<file path="src/rtl/fb_pkg.sv">
// Shared types and default geometry for the framebuffer access path.
package fb_pkg;
  localparam int COLOR_W       = 24;
  localparam int SCREEN_WIDTH  = 640;
  localparam int SCREEN_HEIGHT = 480;
  localparam int FB_DEPTH      = SCREEN_WIDTH * SCREEN_HEIGHT;
  localparam int PIX_XW        = 10;
  localparam int PIX_YW        = 9;

  typedef struct packed {
    logic [7:0] red;
    logic [7:0] green;
    logic [7:0] blue;
  } rgb_t;

  typedef enum logic {RUN = 1'b0, CLEAR = 1'b1} fb_state_t;
endpackage

</file>
<file path="src/rtl/fb_addr_gen.sv">
// Pixel (x, y) range check and row-major linearisation; purely combinational.
module fb_addr_gen #(
  parameter int WIDTH  = fb_pkg::SCREEN_WIDTH,
  parameter int HEIGHT = fb_pkg::SCREEN_HEIGHT,
  parameter int ADDR_W = 19,
  parameter int XW     = fb_pkg::PIX_XW,
  parameter int YW     = fb_pkg::PIX_YW
) (
  input  logic [XW-1:0]     x,
  input  logic [YW-1:0]     y,
  output logic              in_range,
  output logic [ADDR_W-1:0] addr
);
  assign in_range = (32'(x) < 32'(WIDTH)) && (32'(y) < 32'(HEIGHT));
  assign addr     = ADDR_W'(y) * ADDR_W'(WIDTH) + ADDR_W'(x);
endmodule

</file>
<file path="src/rtl/fb_access_ctrl.sv">
// Single-port framebuffer arbiter: scan-out reads, raster writes and clear sweeps,
// one memory access per cycle with bounded write starvation.
module fb_access_ctrl
  import fb_pkg::*;
#(
  parameter int SCREEN_WIDTH  = fb_pkg::SCREEN_WIDTH,
  parameter int SCREEN_HEIGHT = fb_pkg::SCREEN_HEIGHT,
  parameter int ADDR_W        = 19,
  parameter int COLOR_W       = fb_pkg::COLOR_W,
  parameter int STARVE_LIMIT  = 8
) (
  input  logic               clk,
  input  logic               reset_n,
  input  logic               clear_req,
  input  logic [COLOR_W-1:0] clear_color,
  output logic               clear_busy,
  input  logic               pix_valid,
  output logic               pix_ready,
  input  logic [9:0]         pix_x,
  input  logic [8:0]         pix_y,
  input  logic [COLOR_W-1:0] pix_rgb,
  input  logic               scan_req,
  input  logic [ADDR_W-1:0]  scan_addr,
  output logic               scan_gnt,
  output logic               scan_rvalid,
  output logic [COLOR_W-1:0] scan_rdata,
  output logic               mem_en,
  output logic               mem_we,
  output logic [ADDR_W-1:0]  mem_addr,
  output logic [COLOR_W-1:0] mem_wdata,
  input  logic [COLOR_W-1:0] mem_rdata,
  output logic [15:0]        drop_count
);
  localparam int DEPTH = SCREEN_WIDTH * SCREEN_HEIGHT;
  localparam int SW    = $clog2(STARVE_LIMIT + 1);

  fb_state_t          state, state_nxt;
  logic [SW-1:0]      starve_cnt;
  logic [ADDR_W-1:0]  clr_cnt;
  logic [COLOR_W-1:0] clr_color;
  logic               vld_q;
  logic               pix_in_range;
  logic [ADDR_W-1:0]  pix_addr;
  logic               wr_pend, scan_win, gnt_scan, gnt_wr, gnt_pix, gnt_clr, clr_last;

  fb_addr_gen #(
    .WIDTH (SCREEN_WIDTH),
    .HEIGHT(SCREEN_HEIGHT),
    .ADDR_W(ADDR_W)
  ) u_addr (
    .x       (pix_x),
    .y       (pix_y),
    .in_range(pix_in_range),
    .addr    (pix_addr)
  );

  // Grants are gated by reset so every memory-side output is quiet while held.
  assign wr_pend  = (state == CLEAR) || pix_valid;
  assign scan_win = scan_req && (starve_cnt < SW'(STARVE_LIMIT));
  assign gnt_scan = reset_n && scan_win;
  assign gnt_wr   = reset_n && wr_pend && !scan_win;
  assign gnt_pix  = gnt_wr && (state == RUN);
  assign gnt_clr  = gnt_wr && (state == CLEAR);
  assign clr_last = (clr_cnt == ADDR_W'(DEPTH - 1));

  always_ff @(posedge clk or negedge reset_n) begin
    if (!reset_n) state <= RUN;
    else          state <= state_nxt;
  end

  always_comb begin
    state_nxt = state;
    case (state)
      RUN:   if (clear_req) state_nxt = CLEAR;
      CLEAR: if (gnt_clr && clr_last) state_nxt = RUN;
    endcase
  end

  always_comb begin
    clear_busy = (state == CLEAR);
    pix_ready  = gnt_pix;
    scan_gnt   = gnt_scan;
    mem_en     = 1'b0;
    mem_we     = 1'b0;
    mem_addr   = '0;
    mem_wdata  = '0;
    if (gnt_scan) begin
      mem_en   = 1'b1;
      mem_addr = scan_addr;
    end else if (gnt_clr) begin
      mem_en    = 1'b1;
      mem_we    = 1'b1;
      mem_addr  = clr_cnt;
      mem_wdata = clr_color;
    end else if (gnt_pix && pix_in_range) begin
      mem_en    = 1'b1;
      mem_we    = 1'b1;
      mem_addr  = pix_addr;
      mem_wdata = pix_rgb;
    end
  end

  always_ff @(posedge clk or negedge reset_n) begin
    if (!reset_n) begin
      starve_cnt <= '0;
      clr_cnt    <= '0;
      clr_color  <= '0;
      drop_count <= '0;
      vld_q      <= 1'b0;
    end else begin
      vld_q <= gnt_scan;
      // Only a scan win over a waiting write counts toward starvation.
      if (wr_pend && gnt_scan) starve_cnt <= starve_cnt + SW'(1);
      else                     starve_cnt <= '0;
      if (state == RUN && clear_req) begin
        clr_cnt   <= '0;
        clr_color <= clear_color;
      end else if (gnt_clr) begin
        clr_cnt <= clr_cnt + ADDR_W'(1);
      end
      if (gnt_pix && !pix_in_range && drop_count != 16'hFFFF)
        drop_count <= drop_count + 16'd1;
    end
  end

  assign scan_rvalid = vld_q;
  assign scan_rdata  = mem_rdata;
endmodule

</file>
<file path="config.mk">
export PLATFORM = ihp-sg13g2
export DESIGN_NAME = fb_access_ctrl
export DESIGN_NICKNAME = d
export VERILOG_FILES = /design/src/rtl/fb_pkg.sv /design/src/rtl/fb_addr_gen.sv /design/src/rtl/fb_access_ctrl.sv
export SDC_FILE = /design/constraint.sdc
export NUM_CORES = 1
export LEC_CHECK = 0
export BUFFER_PORTS_ARGS = -buffer_cell sg13g2_buf_2
export CORE_MARGIN = 25
export CORE_UTILIZATION = 51
export CTS_BUF_LIST = sg13g2_buf_8
export DETAILED_ROUTE_END_ITERATION = 10
export PLACE_DENSITY = 0.82
export SETUP_SLACK_MARGIN = 0.3
export SYNTH_ARGS = -nofsm -noshare
export SYNTH_HDL_FRONTEND = slang
export SYNTH_HIERARCHICAL = 1
export SYNTH_SLANG_ARGS = --single-unit
</file>
<file path="constraint.sdc">
create_clock -name clk -period 3.6 [get_ports clk]
set_input_delay 1.08 -clock clk [delete_from_list [all_inputs] [get_ports clk]]
set_output_delay 1.08 -clock clk [all_outputs]
set_load 0.005 [all_outputs]
</file>
* After elaboration in Yosys (flattened, before gate mapping) *
Index checks and enable logic that the tools add are counted.
W data, S select, Z words.

word-level totals
  flip-flop bits (word level) = 65
  logic and storage cells = 50

operators by class
  add/subtract/negate cells = 4
  $mul = 1
  order comparisons = 3
  eq/ne operators = 2
  muxes and demuxes = 16
  bitwise operators = 1
  reduce and logical (&&, ||, !) cells = 17

operator list
  cell                     number
  $mux W19                 5
  $mux W24                 3
  $add A19 B1 Y19 const B  1
  $add A19 B10 Y19         1
  $eq A19 B19 Y1 const B   1
  $add A16 B1 Y16 const B  1
  $ne A16 B16 Y1 const B   1
  $logic_and A1 B1 Y1      13
  $mul A9 B3 Y12 const B   1
  $lt A10 B10 Y1 const B   1
  $lt A9 B9 Y1 const B     1
  $mux W1                  6
  $add A4 B1 Y4 const B    1
  $lt A4 B4 Y1 const B     1
  $mux W4                  1
  $logic_not A1 Y1         2
  $pmux W1 S2              1
  $reduce_bool A2 Y1       1
  $logic_or A1 B1 Y1       1
  $not A1 Y1               1

* Depth between registers and ports, before layout *
Gate-level depths: netlist of the first run.

  depth after elaboration = 9
  gate-level depth with buffers = 13

* Modules after synthesis *
The synthesis of the first run kept the hierarchy.

by module, submodules not included
  module          instances  cells each  area each (sq um)  seq. area each (sq um)
  fb_access_ctrl  1          420         6,722.6            3,184.3
  fb_addr_gen     1          157         1,729.0            0.0

* Least setup slack after synthesis of the first run *
OpenSTA, ideal clock, no wires.

  path type = input -> output
  start = input port pix_y[1]
  end = output port mem_addr[16]
  arrival = 2.186 ns
  data required time = 2.520 ns
  setup slack = 0.334 ns
  cell stages on the path = 12
  path buffers = 3
  cells stage by stage = buf_16 buf_16 o21ai_1 a21oi_1 nor4_2 xnor2_1 nand4_1 buf_4 mux2_1 or3_1 nand2_1 nand2_1

between the ends
  elaborated cells on any way between the ends = 8
  classes of those cells = add/sub (1); mul (1); order compare (1); mux (3); reduce/logical (2)

RTL lines
  what                line                  text
  start: declaration  fb_access_ctrl.sv:20  input logic [8:0] pix_y,
  $mul A9 B3 Y12      fb_addr_gen.sv:15     assign addr = ADDR_W'(y) * ADDR_W'(WIDTH) + ADDR_W'(x);
  $add A19 B10 Y19    fb_addr_gen.sv:15
  net pix_addr[16]    fb_access_ctrl.sv:43  logic [ADDR_W-1:0] pix_addr;
  $mux W19            fb_access_ctrl.sv:95  end else if (gnt_pix && pix_in_range) begin
  $mux W19            fb_access_ctrl.sv:90  end else if (gnt_clr) begin
  $mux W19            fb_access_ctrl.sv:87  if (gnt_scan) begin
  end: declaration    fb_access_ctrl.sv:29  output logic [ADDR_W-1:0] mem_addr,

The timed path passes the listed nets, and every way through them passes these cells.

* Worst setup path in the final report of the first run *
Same ends and word-level chain as after synthesis.

==> results of run 1 <==
-- critical path, delay by kind of cell --
family / cells / cell delay, ns
AOI/OAI and AO/OA: 3 / 0.32
xor gates and xnor gates: 1 / 0.14
buffers and inverters: 3 / 0.30
and+or+nand+nor: 6 / 0.66
-- layout make-up --
class	count	area share, %
multi-input cells	400	40.8
flip-flops and latches	65	29.5
repair buffers	242	23.0
clock buffers	17	3.72
inverters	43	2.19
clock inverters	15	0.757
-- what timing repair did --
item / in CTS / in global routing
resized for setup: 37 / 35
setup buffers: 13 / 9
endpoints found under the setup margin: 45 / 33
endpoints found under the hold margin: 0 / 0
pin swaps: 18 / 23
-- worst max path at each step --
stage / end / cells after the start
final: mem_addr[16] / 13
after global routing: mem_addr[16] / 14
after CTS: mem_addr[16] / 12
after detailed placement: mem_addr[16] / 13
after global placement: mem_addr[16] / 13
after floorplan: mem_addr[16] / 12
-- placed cells by master, fill, tap and decap left out, drive strengths merged --
cell type and count:
buf 259, nand2 66, dfrbpq 65, inv 58, a22oi 44, mux2 43, nor2 32, o21ai 27
xnor2 22, a21oi 20, nand4 18, and2 17, nand3 16, nor2b 14, nor4 11, nand2b 10
xor2 9, or2 9, nor3 7, a21o 7, and4 7, and3 7, or3 6, a221oi 5
nand3b 3
-- layer usage --
metal | vias up | global-route usage, %
Metal1 | 2410 | -
Metal2 | 2287 | 24.5
Metal3 | 212 | 12.5
Metal4 | 2 | 0.615
Metal5 | - | 0
-- stage by stage --
stage          TNS [ns]  utilization (%)  hold slack [ns]  cells  setup slack, ns
2_1_floorplan         0                -            0.257    577            0.334
3_3_place_gp          0             60.5            0.268    728           0.0408
3_5_place_dp    -0.0142             60.5            0.275    728          -0.0142
4_1_cts               0             65.8            0.283    773           0.0942
5_1_grt         -0.0844             67.5            0.292    782          -0.0509
6_report              0             67.5            0.283    782           0.0252
-- sequential cells by signal, indices dropped and copies added (netlist names) --
signal,count
clr_color,24
clr_cnt,19
drop_count,16
starve_cnt,4
clear_busy,1
scan_rvalid,1
-- report_power, final --
group	internal, uW	total, uW	switching [uW]
clock	355	564	209
sequential	1050	1090	38.1
combinational	152	289	137
-- logic make-up after synthesis --
family,Yosys count
AND/OR/NAND/NOR,223
buffers and inverters,112
AO/OA/AOI/OAI,103
flip-flops,65
multiplexers,43
XOR/XNOR,31
==> results.tsv, run 1 <==
metric	value	unit
Tap Cells	0	
routed wl Metal3	8720	um
pins over their fanout limit	1	
Cell variety after synth	36	
Chip Width	179	um
Initial Util	52.9	%
Metal4 routed WL	1280	um
Syn Inst Count	577	
final instance area	10800	sq um
largest net degree at the start of global routing	17	
die height	179	um
Clock Path Buffers	2	
Worst Setup Start Kind	input port	
share of layout cells above drive strength 1	29.3	%
initial antenna violation count	0	
worst r2r path cells	7	
Worst VDD drop	0.00326	V
Mapped Area	8450	sq um
Pleak	0.414	uW
destination of the worst hold path	starve_cnt[0]	
xor-xnor portion of the synthesized cell area	5.32	%
failing checks	fanout limit	
YS warnings	4	
DP HPWL	17300	um
area taken by multi-input logic gates	4400	sq um
largest family of logic cells by synthesized area	simple AND/OR/NAND/NOR gates	
Num CTS Buffers	17	
worst r2r src	starve_cnt[3]	
Clock Latency Late Sink	0.22	ns
flop2flop setup slack	2.11	ns
CP max FO	8	
Residual DRC	0	
most common cell in the synthesized netlist	nand2_1	
number of global-route vias before repair	4738	
Yosys top cell area share	37.7	%
Placer Congestion	0.552	
Final setup viols	0	
Post-CTS Hold Fix Bufs	0	
post-route clock period utilization	99.3	%
CTS tree	done	
status	complete, but fails checks	
Final min period	3.57	ns
unrepaired setup endpoints after global routing	yes	
CP arrival	2.49	ns
Reg area	3180	sq um
Layout area overhead	27.7	%
Fillers	743	
DRT Metal2 WL	12300	um
Synth area leaders	dfrbpq_1 38%, mux2_1 9.2%, nand2_1 5.7%	
Worst path max stage delay	0.20	ns
Die Area	31900	sq um
clock skew	0.00271	ns
Hold Path Class	reg -> reg	
Worst setup EP type	primary output	
Routed WL	22300	um
CP Cell Sequence	buf_16, o21ai_1, a21oi_1, nor4_2, xnor2_1, nand4_1, buf_4, o21ai_1, nand2_2, or3_1, nand2_1, nand2_1, buf_2	
Iter 0 DRT Violations	397	
sequential-to-total area share from yosys stat	37.7	%
Buffers on Ports	155	
dpl cell area	9670	sq um
H-tree Lvls	4	
simple-gate share of the synthesized area	24.0	%
Worst EP required	2.52	ns
Power Density	180	nW/um^2
# diodes	0	
dominant cell type by area after synthesis	dfrbpq_1	
grt ovf	0	
total design power	1940	uW
f_max	280	MHz
final hold vios	0	
DRT Pass-1 Iters	4	
area fraction in compound gates after synthesis	12.6	%
clock sink count	65	
Row Count	33	
commonest cells in the synthesized netlist	66 x nand2_1, 65 x dfrbpq_1, 49 x buf_1	
Final #Nets	884	
CP max stage cell	nand4_1	
hold_sp	starve_cnt[0]	
antenna viol nets, final	0	
Seq cells post-synth	65	
WL/cell	28.5	um
WHS Path Cells	1	
max_cap viols	0	
wire length of the first global-routing pass	32700	um
Synth Area per Inst	14.7	sq um
Ports	204	
Clock Pin Slew Worst Setup and Hold Paths	0.03	ns
syn nets	692	
worst-margin pin slew	0.392	ns
r2r endpoint	drop_count[14]	
top routing layer in use	Metal5	
CP Class	in -> out	
Max-slew headroom	84.4	%
Max Slew Vio Count	0	
Main synth FF type	dfrbpq_1	
overall global routing resource usage	9.05	%
critical path launch point	pix_y[1]	
Core Region	16000	sq um
Vias per Instance	6.28	
Root Buffer	buf_8	
mux contribution to synthesized area	9.23	%
detailed-route via count	4911	
(Power assumes the default switching activity.)
==> run 2, diff against run 1 <==
CORE_MARGIN = not set   (was 25)
PLACE_DENSITY = 0.83   (was 0.82)
SYNTH_HIERARCHICAL = not set   (was 1)
==> run 2 against run 1 <==
The run still ends with fanout limit unresolved. Sequential share of layout area up 1.3 points. Synthesized area fell by 4.3%. Global-route usage is 0.83 points higher. Largest cell class unchanged. Highest routed layer unchanged.
==> results.tsv, run 2 <==
metric	value	unit
status	complete, but fails checks	
failing checks	fanout limit	
# diodes	0	
Worst Setup Slack, final	0.148	ns
commonest cells in the synthesized netlist	65 x dfrbpq_1, 46 x a22oi_1, 44 x buf_1, 44 x inv_1, 38 x xnor2_1	
Clock Pin Slew Worst Setup and Hold Paths	0.03	ns
Final setup viols	0	
Tap Cells	0	
Initial Util	53.4	%
Core Region	15200	sq um
pins over their fanout limit	1	
CP Class	in -> out	
YS warnings	1	
number of global-route vias before repair	4465	
share of layout cells above drive strength 1	30.0	%
unrepaired setup endpoints after global routing	yes	
Placer Congestion	0.596	
commonest non-fill, non-tap cell in the layout	buf_2	
Largest regs	clr_color x24, clr_cnt x19, drop_count x16	
Die Area	25900	sq um
Final #Nets	833	
wire length of the first global-routing pass	29800	um
Clock Latency Late Sink	0.22	ns
detailed-route via count	4412	
clock sink count	65	
Row Count	32	
Layout Utilization	68.1	%
max reg flops	24	
Residual DRC	0	
Worst VDD drop	0.0105	V
Syn Inst Count	519	
Hold Path Class	reg -> reg	
Routed WL	19400	um
Power Density	183	nW/um^2
Chip Width	161	um
CP arrival	2.37	ns
Seq cells post-synth	65	
grt ovf	0	
DP HPWL	14800	um
Final min period	3.45	ns
most common cell in the synthesized netlist	dfrbpq_1	
setup TNS	0	ns
syn nets	634	
CP max FO	7	
overall global routing resource usage	9.88	%
post-route clock period utilization	95.9	%
largest net degree at the start of global routing	17	
H-tree Lvls	4	
Fillers	707	
WL/cell	26.5	um
Worst Setup Start Kind	input port	
Layout area overhead	27.7	%
DRT Pass-1 Iters	4	
hold_ws	0.283	ns
Num CTS Buffers	17	
die height	161	um
Clock Path Buffers	2	
Root Buffer	buf_8	
dominant cell type by area after synthesis	dfrbpq_1	
pre-CTS setup slack	0.00723	ns
critical path launch point	pix_y[4]	
initial antenna violation count	0	
final hold vios	0	
f_max	290	MHz
Max Slew Vio Count	0	
Worst EP required	2.52	ns
Cell variety after synth	33	
Reg area	3180	sq um
worst-margin pin slew	0.247	ns
sequential-to-total area share from yosys stat	39.4	%
Pleak	0.388	uW
Synth area leaders	dfrbpq_1 39%, xnor2_1 6.8%, a22oi_1 6.2%	
max_cap viols	0	
clock skew	0.00465	ns
Mapped Area	8090	sq um
Yosys top cell area share	39.4	%
most frequent cells in the layout	165 x buf_2, 65 x dfrbpq_1, 64 x buf_1	
Vias per Instance	6.04	
antenna viol nets, final	0	
most flop-heavy register	clr_color	
Max-slew headroom	90.1	%
Synth Area per Inst	15.6	sq um
Worst setup EP type	primary output	
CTS tree	done	
Ports	204	
Buffers on Ports	155	
area taken by multi-input logic gates	3860	sq um
Iter 0 DRT Violations	324	
Main synth FF type	dfrbpq_1	
worst r2r src	drop_count[0]	
hold_sp	starve_cnt[0]	
Post-CTS Hold Fix Bufs	0	
==> run 2: cell types whose count changed after synthesis, sizes merged, moves of 7 or more <==
cell,before,now
a21oi,20,13
mux2,43,26
nand2,66,23
nor4,11,3
o21ai,27,37
xnor2,22,38
xor2,9,22
==> run 2: power by group <==
group          switching, uW  internal, uW
Combinational            126           142
Clock                    211           355
Sequential              27.4          1030
Total                    364          1530
==> run 2: kinds of logic after synthesis <==
group	Yosys count	synth area share, %
AND/OR/NAND/NOR	146	16.4
buffers and inverters	112	13.5
AO/OA/AOI/OAI	110	14.1
flip-flops	65	39.4
XOR/XNOR	60	10.8
multiplexers	26	5.83
==> run 2: worst max-delay path, stage by stage <==
cell and delay (ns):
buf_16 0.06, buf_1 0.09, inv_4 0.06, mux2_1 0.18
a21o_1 0.13, a221oi_1 0.21, buf_2 0.15, nand2b_1 0.07
a221oi_1 0.15, nand3b_1 0.11, buf_2 0.08
==> run 2: final timing paths <==
kind | to | slack, ns | depth (start not counted)
worst min register to register | starve_cnt[0] | 0.28 | 1
worst max-delay path | mem_addr[16] | 0.15 | 11
worst max register to register | drop_count[6] | 2.05 | 7
worst min-delay path | starve_cnt[0] | 0.28 | 1
min in group asynchronous | clr_color[22] | 1.22 | 2
max in group asynchronous | clr_color[10] | 1.51 | 6
==> run 2: layer usage <==
layer / GRT usage, % / vias up / routed length (um)
Metal1: - / 2207 / -
Metal2: 24.7 / 2017 / 9740
Metal3: 15.6 / 186 / 8700
Metal4: 0.349 / 2 / 949
Metal5: 0 / - / 3
==> run 2: what timing repair did <==
item | CTS | global route
gates resized for setup | 49 | 20
setup buffers | 17 | 13
pin swaps | 25 | 19
setup endpoints to repair | 39 | 38
==> run 2: cell type report <==
class,count,area share [%]
timing repair buffer,248,24.8
clock buffer,17,3.88
clock inverter,15,0.791
sequential,65,30.8
inverter,44,2.37
multi-input combinational,342,37.4
==> run 2: metrics by stage <==
stage / power (uW) / cell area, sq um / std cells
3_3_place_gp: 1270 / 9110 / 669
2_1_floorplan: 1210 / 8090 / 519
6_report: 1890 / 10300 / 731
4_1_cts: 1880 / 10100 / 718
3_5_place_dp: 1280 / 9110 / 669
5_1_grt: 1970 / 10300 / 731
